[src/rtl/uart_rx_fifo.sv]
// UART receiver: 2-flop synchronizer, oversampled 3-sample majority vote per bit,
// optional parity, 1/2 stop bits, and a first-word-fall-through receive FIFO.
module uart_rx_fifo #(
   parameter int WIDTH           = 8,
   parameter int PARITY          = 0,
   parameter int STOP            = 1,
   parameter int SAMPLES         = 16,
   parameter int CLKS_PER_SAMPLE = 1,
   parameter int BUF_ADDR_SZ     = 4
) (
   input  logic                   clk,
   input  logic                   rst,
   input  logic                   rx,
   input  logic                   rd_en,
   output logic [WIDTH-1:0]       rd_data,
   output logic                   empty,
   output logic                   full,
   output logic [BUF_ADDR_SZ:0]   count,
   input  logic                   clr_err,
   output logic                   parity_err,
   output logic                   frame_err,
   output logic                   overrun,
   output logic                   busy
);

   localparam int SW    = $clog2(SAMPLES);
   localparam int DW    = (CLKS_PER_SAMPLE > 1) ? $clog2(CLKS_PER_SAMPLE) : 1;
   localparam int DEPTH = 2 ** BUF_ADDR_SZ;
   localparam logic [SW-1:0] V0   = SW'(SAMPLES/2 - 1);
   localparam logic [SW-1:0] V1   = SW'(SAMPLES/2);
   localparam logic [SW-1:0] V2   = SW'(SAMPLES/2 + 1);
   localparam logic [SW-1:0] LAST = SW'(SAMPLES - 1);

   typedef enum logic [2:0] {IDLE, START, DATA, PAR, STP, BRK} state_t;
   state_t state, state_nxt;

   logic                   rx_m, rx_s, tick;
   logic [DW-1:0]          div_cnt;
   logic [SW-1:0]          smp;
   logic [3:0]             bit_cnt;
   logic [WIDTH-1:0]       shreg;
   logic                   v0, v1, maj, vote, bit_end, par_bad;
   logic                   commit, frm_fail, push, pop;
   logic [BUF_ADDR_SZ-1:0] wr_ptr, rd_ptr;
   logic [WIDTH-1:0]       mem [DEPTH];

   always_ff @(posedge clk) begin
      if (rst) begin
         rx_m    <= 1'b1;
         rx_s    <= 1'b1;
         div_cnt <= '0;
      end else begin
         rx_m    <= rx;
         rx_s    <= rx_m;
         div_cnt <= tick ? '0 : div_cnt + 1'b1;
      end
   end

   assign tick    = (div_cnt == DW'(CLKS_PER_SAMPLE - 1));
   assign vote    = tick && (state != IDLE) && (state != BRK) && (smp == V2);
   assign bit_end = tick && (smp == LAST);
   assign maj     = (v0 & v1) | (v0 & rx_s) | (v1 & rx_s);
   assign busy    = (state != IDLE);

   always_ff @(posedge clk) begin
      if (rst) state <= IDLE;
      else     state <= state_nxt;
   end

   always_comb begin
      state_nxt = state;
      commit    = 1'b0;
      frm_fail  = 1'b0;
      case (state)
         IDLE:  if (tick && !rx_s) state_nxt = START;
         START: begin
            if (vote && maj)  state_nxt = IDLE;
            else if (bit_end) state_nxt = DATA;
         end
         DATA:  if (bit_end && bit_cnt == 4'(WIDTH - 1))
                   state_nxt = (PARITY != 0) ? PAR : STP;
         PAR:   if (bit_end) state_nxt = STP;
         STP: begin
            if (vote) begin
               if (!maj) begin
                  frm_fail  = 1'b1;
                  state_nxt = BRK;
               end else if (bit_cnt == 4'(STOP - 1)) begin
                  // commit at mid-stop so the next start edge is caught
                  commit    = 1'b1;
                  state_nxt = IDLE;
               end
            end
         end
         BRK:   if (tick && rx_s) state_nxt = IDLE;
         default: state_nxt = IDLE;
      endcase
   end

   always_ff @(posedge clk) begin
      if (rst) begin
         smp     <= '0;
         bit_cnt <= '0;
         v0      <= 1'b1;
         v1      <= 1'b1;
         shreg   <= '0;
         par_bad <= 1'b0;
      end else if (tick) begin
         smp <= (state == IDLE || state == BRK) ? '0 : smp + 1'b1;
         if (smp == V0) v0 <= rx_s;
         if (smp == V1) v1 <= rx_s;
         if (state == DATA && vote) shreg <= {maj, shreg[WIDTH-1:1]};
         if (state == START) par_bad <= 1'b0;
         if (state == PAR && vote) par_bad <= maj ^ (^shreg) ^ 1'(PARITY == 1);
         if (bit_end) begin
            if (state == DATA)
               bit_cnt <= (bit_cnt == 4'(WIDTH - 1)) ? '0 : bit_cnt + 1'b1;
            else if (state == STP)
               bit_cnt <= bit_cnt + 1'b1;
            else
               bit_cnt <= '0;
         end
      end
   end

   assign empty   = (count == '0);
   assign full    = (count == (BUF_ADDR_SZ+1)'(DEPTH));
   assign pop     = rd_en && !empty;
   assign push    = commit && !par_bad && (!full || pop);
   assign rd_data = empty ? '0 : mem[rd_ptr];

   always_ff @(posedge clk) begin
      if (!rst && push) mem[wr_ptr] <= shreg;
   end

   always_ff @(posedge clk) begin
      if (rst) begin
         wr_ptr <= '0;
         rd_ptr <= '0;
         count  <= '0;
      end else begin
         if (push) wr_ptr <= wr_ptr + 1'b1;
         if (pop)  rd_ptr <= rd_ptr + 1'b1;
         case ({push, pop})
            2'b10:   count <= count + 1'b1;
            2'b01:   count <= count - 1'b1;
            default: count <= count;
         endcase
      end
   end

   // a new error beats clr_err in the same cycle
   always_ff @(posedge clk) begin
      if (rst) begin
         parity_err <= 1'b0;
         frame_err  <= 1'b0;
         overrun    <= 1'b0;
      end else begin
         if (frm_fail)                                    frame_err  <= 1'b1;
         else if (clr_err)                                frame_err  <= 1'b0;
         if (commit && par_bad)                           parity_err <= 1'b1;
         else if (clr_err)                                parity_err <= 1'b0;
         if (commit && !par_bad && full && !pop)          overrun    <= 1'b1;
         else if (clr_err)                                overrun    <= 1'b0;
      end
   end

endmodule
[config.mk]
export PLATFORM = asap7
export DESIGN_NAME = uart_rx_fifo
export DESIGN_NICKNAME = d
export VERILOG_FILES = /design/src/rtl/uart_rx_fifo.sv
export SDC_FILE = /design/constraint.sdc
export NUM_CORES = 1
export LEC_CHECK = 0
export BUFFER_PORTS_ARGS = -buffer_cell BUFx3_ASAP7_75t_R
export CORE_MARGIN = 1
export CORE_UTILIZATION = 57
export CORNER = BC
export CTS_CLUSTER_DIAMETER = 30
export DETAILED_ROUTE_END_ITERATION = 6
export MAX_ROUTING_LAYER = M5
export PLACE_DENSITY = 0.83
export SYNTH_ARGS = -nofsm -noshare
export SYNTH_HDL_FRONTEND = slang
export SYNTH_SLANG_ARGS = --single-unit
[constraint.sdc]
# times in ps, capacitances in fF
create_clock -name clk -period 303 [get_ports clk]
set_input_delay 30.3 -clock clk [delete_from_list [all_inputs] [get_ports clk]]
set_output_delay 30.3 -clock clk [all_outputs]
set_load 0.5 [all_outputs]
==> metrics, run 1 <==
post-CTS setup buffers 0; TritonCTS buffer count 17; register area share after synthesis 39.1%; synthesized area 129 um2; post-synthesis register bit count 173; internal power 1780 uW; type of the worst setup path flop to primary output; Hold Path Origin rst; drt first pass iters 4; fin. max-slew vios 0; P_leak 0.102 uW; Yosys top cell by area DFFHQNx1; Ys Warns 1; Min-Delay Path Class input pin to flop; Core ar. 223 um2; vias per inst 7.35; Final min period 297 ps; Syn Area/Cell 0.128 um2; full die area 291 um2; async set-reset flop share out of synthesis 0%; Clock Sinks 173; Initial Util 57.9%; clock slew at reported path FFs 13 ps; gr usage total 12.7%; Synth top cells by count DFFHQNx1, NAND2x1, INVx1, OA21x2, OA211x2; Ports 24; clk buf depth 2; clock latency on the worst-skew pair 64 ps; clock share of power 34.6%; # DRC 0; Nets 1,023; syn nets 1,014; DRT iter0 DRCs 284; fraction of layout cells with a size suffix above 1 37.2%; Area growth, synth to finish 6.91%; switching power 662 uW; Die Wd 17.1 um; maximum fanout along the worst path 34; Pwr Density 17,700 nW/um2; Comb power frac 28.0%; Synth area leaders DFFHQNx1, NAND2x1, OA21x2, OA211x2, AOI21x1; sequential power share 37.4%; crit start category flop; I/O Buffers 23; DR vias 8,367; RSZ-0062 raised after global routing false; Critical R2R Launch bit_cnt[2]; Tcrit/Tclk final 97.9%; switch share 27.2%; final setup vio count 0; max-cap check violation count 0; drt total wl 2270 um; FILL cells 1,066; routability congestion estimate 0.603; Worst EP arrival 266 ps; CTS root buffer BUFx4; Slew headroom 67.1%; cell count after synthesis 1,007; Yosys cell types 33; post-route ant nets 0; H-tree level count 4; Slew @ Worst Pin 105 ps; Sum Neg Setup Slack 0 ps; Max IR drop VDD 0.00742 V; die height 17.1 um; Yosys top cell area share 39.1%; predominant post-synthesis flop cell DFFHQNx1; Worst Path Required 273 ps; grt ovf 0; largest net degree at the start of global routing 56; fmax 3370 MHz; Setup crit end kind primary output; TritonCTS clock tree built; DPL Wire Length 1520 um; vias in the first global route 7,490; first-pass GRT wire length 3640 um; smallest hold slack 4.10 ps; outcome complete, no violations; count leader, synth DFFHQNx1; routed length per placed instance 1.99 um; Antenna Cells 0; number of rows in the core area 55; final hold viol count 0; Final Skew 5.75 ps
==> per-stage QoR <==
step	worst slack, ps	util [%]	cells	cell area [um2]	power (uW)
after floorplan	3.60	-	1007	129	1480
final	6.48	61.9	1139	138	2440
after detailed placement	8.57	58.9	1099	131	1620
after global placement	13.1	58.9	1099	131	1610
after global routing	0.301	61.9	1139	138	2500
after CTS	0.515	61.8	1138	138	2440
==> state kept, by name, summed over array words and instances, names as in the netlist, 3 cells and up, named ones only <==
signal,flops
mem,128
shreg,8
count,5
bit_cnt,4
rd_ptr,4
smp,4
wr_ptr,4
state,3
==> routing by layer <==
| metal | vias up | GRT usage, % | wire length (um) |
|---|---|---|---|
| M6 | 0 | - | 0 |
| M2 | 4600 | 23.6 | 925 |
| M3 | 400 | 20.0 | 1140 |
| M7 | - | - | 0 |
| M4 | 22 | 2.44 | 187 |
| M5 | 0 | 1.45 | 18 |
| M1 | 3345 | - | - |
==> layout make-up <==
type / count / area (um2) / area share, %
clock buffer: 23 / 5.10 / 3.70
sequential: 173 / 50.5 / 36.6
tie: 1 / 0.0437 / 0.0317
timing repair buffer: 67 / 6.01 / 4.35
inverter: 103 / 4.52 / 3.27
multi-input combinational: 653 / 67.9 / 49.2
tap: 110 / 3.21 / 2.32
clock inverter: 9 / 0.802 / 0.581
==> cells by family after synthesis <==
logic type / Yosys count / synth area share [%]
and+or+nand+nor: 383 / 28.8
AOI/OAI and AO/OA: 253 / 21.6
buffers and inverters: 180 / 8.33
DFF: 173 / 39.1
xor gates and xnor gates: 14 / 1.74
adders and majority gates: 3 / 0.418
other: 1 / 0.0339
==> power by group through the flow <==
stage	logic (uW)	clock network, uW	registers, uW
floorplan	540	0	937
global placement	671	0	940
detailed placement	674	0	941
CTS	678	846	913
global route	712	873	913
finish	682	845	912
==> path summary, 6_finish.rpt <==
kind | slack, ps | depth (start not counted) | end
setup / recovery | 6 | 6 | rd_data[3]
hold / removal | 4 | 4 | bit_cnt[1]
setup reg to reg | 11 | 12 | count[3]
hold reg to reg | 29 | 1 | rx_s
==> what timing repair did <==
item,in CTS,in global routing
hold endpoints to repair,9,1
endpoints found under the setup margin,4,8
hold buffers,7,1
gates cloned,0,0
gates resized for setup,2,9
==> critical path, stage by stage, from the launching register on <==
cell,delay [ps]
DFFHQNx3,54
BUFx5,30
OA211x2,37
OR3x1,20
AND3x1,15
OA21x2,17
BUFx3,12
==> placed cells by master (no fill, tap or decap), types with 12 or more instances in the layout <==
cell type and count:
NOR2x1 13, DFFHQNx1 171, AND3x1 41, NAND2x1 163
BUFx3 55, OA21x2 93, AOI21x1 59, INVx1 102
AND2x2 76, XNOR2x2 12, AO21x1 15, BUFx10 17
OA211x2 77, OR3x1 39
No activity file was read; power rests on OpenSTA's default activity.
==> run 2, diff against run 1 <==
--- a/config.mk
+++ b/config.mk
@@ -7,12 +7,12 @@
 export LEC_CHECK = 0
 export BUFFER_PORTS_ARGS = -buffer_cell BUFx3_ASAP7_75t_R
 export CORE_MARGIN = 1
-export CORE_UTILIZATION = 57
+export CORE_UTILIZATION = 25
 export CORNER = BC
 export CTS_CLUSTER_DIAMETER = 30
 export DETAILED_ROUTE_END_ITERATION = 6
 export MAX_ROUTING_LAYER = M5
-export PLACE_DENSITY = 0.83
+export PLACE_DENSITY = 0.46
 export SYNTH_ARGS = -nofsm -noshare
 export SYNTH_HDL_FRONTEND = slang
 export SYNTH_SLANG_ARGS = --single-unit
==> metrics, run 2 (same netlist as run 1, synthesis figures left out) <==
Final min period 302 ps (was 297 ps); Initial Util 25.4% (was 57.9%); Setup crit end kind primary output (unchanged); Tcrit/Tclk final 99.6% (was 97.9%); H-tree level count 4 (unchanged); clk buf depth 2 (unchanged); maximum fanout along the worst path 16 (was 34); hold path cells 4 (unchanged); Ports 24 (unchanged); Slew headroom 65.2% (was 67.1%); WHS Endpoint bit_cnt[1] (unchanged); Die Wd 24.7 um (was 17.1 um); routability congestion estimate 0.579 (was 0.603); finished layout cell area 144 um2 (was 138 um2); fmax 3310 MHz (was 3370 MHz); number of rows in the core area 83 (was 55); clock slew at reported path FFs 11 ps (was 13 ps); commonest non-fill, non-tap cells in the layout DFFHQNx1, NAND2x1, INVx1 (unchanged); vias per inst 6.94 (was 7.35); RSZ-0062 raised after global routing true (was false); Final Skew 9.44 ps (was 5.75 ps); TritonCTS buffer count 17 (unchanged); DR vias 8,352 (was 8,367); type of the worst setup path flop to primary output (unchanged); CTS root buffer BUFx8 (was BUFx4); Max IR drop VDD 0.00460 V (was 0.00742 V); die height 24.7 um (was 17.1 um); fraction of layout cells with a size suffix above 1 38.0% (was 37.2%); outcome complete, no violations (unchanged); area of the multi-input gates 68.1 um2 (was 67.9 um2); DRT iter0 DRCs 163 (was 284); TritonCTS clock tree built (unchanged); post-route ant nets 0 (unchanged); most common cell after layout, fill and taps aside DFFHQNx1 (unchanged); first-pass GRT wire length 4110 um (was 3640 um); Nets 1,033 (was 1,023); crit start category flop (unchanged); Worst EP arrival 271 ps (was 266 ps); max-cap check violation count 0 (unchanged); FILL cells 2,221 (was 1,066); Pwr Density 19,000 nW/um2 (was 17,700 nW/um2); # DRC 0 (unchanged); P_leak 0.109 uW (was 0.102 uW); largest net degree at the start of global routing 68 (was 56); gr usage total 7.10% (was 12.7%); final hold viol count 0 (unchanged); clock latency on the worst-skew pair 65 ps (was 64 ps); DPL Wire Length 1820 um (was 1520 um); Area growth, synth to finish 11.1% (was 6.91%); biggest regs mem: 128 flops, shreg: 8 flops, count: 5 flops (unchanged); Clock Sinks 173 (unchanged); routed length per placed instance 2.35 um (was 1.99 um); FF+latch area 50.5 um2 (unchanged); Worst Path Required 273 ps (about the same); R2R depth 12 (unchanged); Min-Delay Path Class input pin to flop (unchanged); fin util 28.2% (was 61.9%); final setup vio count 0 (unchanged); Core ar. 508 um2 (was 223 um2); reg2reg end count[3] (unchanged); Placed Area 133 um2 (was 131 um2); Antenna Cells 0 (unchanged); Biggest register mem (unchanged); Critical R2R Launch state[0] (was bit_cnt[2]); fin. max-slew vios 0 (unchanged); vias in the first global route 7,325 (was 7,490); full die area 611 um2 (was 291 um2); Hold Path Origin rst (unchanged); grt ovf 0 (unchanged); reg2reg setup slack 10 ps (was 11 ps); max FFs per register 128 (unchanged); I/O Buffers 23 (unchanged); drt total wl 2830 um (was 2270 um); Slew @ Worst Pin 111 ps (was 105 ps); smallest hold slack 5.67 ps (was 4.10 ps); drt first pass iters 4 (unchanged)
[run 2: cell types whose count changed in the layout (fill, tap and decap cells not counted), sizes merged]
cell  change
INV       -4
BUF      +12
[run 2: what timing repair did]
action | CTS | global route
setup buffers | 0 | 2
hold buffers | 7 | 2
setup endpoints to repair | 1 | 9
resized for setup | 1 | 24
pin swaps | 0 | 20
gates cloned | 0 | 7
hold endpoints to repair | 9 | 1
[run 2: layer usage]
metal | part of all wire (%) | wire [um] | track usage, %
M5 | 1.1 | 31 | 1.18
M7 | 0 | 0 | -
M4 | 3.5 | 100 | 1.41
M6 | 0 | 0 | -
M2 | 50 | 1410 | 14.1
M3 | 46 | 1290 | 9.97
[run 2: report_power, final]
group	switching (uW)	internal, uW	leakage [uW]
registers	22.7	897	0.0255
clock network	388	666	0.00732
logic	330	420	0.0758
[run 2: through the flow]
step / setup WS, ps / TNS (ps) / cells / total power, uW
floorplan: 3.60 / 0 / 1007 / 1480
global placement: 8.27 / 0 / 1155 / 1650
detailed placement: 7.43 / 0 / 1155 / 1640
CTS: 1.53 / 0 / 1192 / 2690
global route: -3.55 / -16.7 / 1203 / 2790
finish: 1.25 / 0 / 1203 / 2720
[run 2: layout make-up]
type,instances,area share [%]
inverter,103,3.15
tap,166,3.37
timing repair buffer,77,5.64
clock buffer,25,4.88
multi-input combinational,653,47.4
tie,1,0.0305
sequential,173,35.2
clock inverter,5,0.335
[run 2: how the worst max path moves through the flow]
stage,startpoint,endpoint,slack (ps),depth (start not counted)
CTS,state[0],count[3],2,12
finish,flop,rd_data[0],1,7
global route,flop,rd_data[0],-4,7
global placement,state[0],count[3],8,12
floorplan,bit_cnt[0],count[3],4,13
detailed placement,state[0],count[3],7,12
[run 2: critical path: stages (launching register included)]
cell and delay (ps):
DFFHQNx3 63, BUFx6f 23, BUFx12f 18, OA211x2 24
OR3x1 22, AND3x1 14, OA21x2 18, BUFx3 12
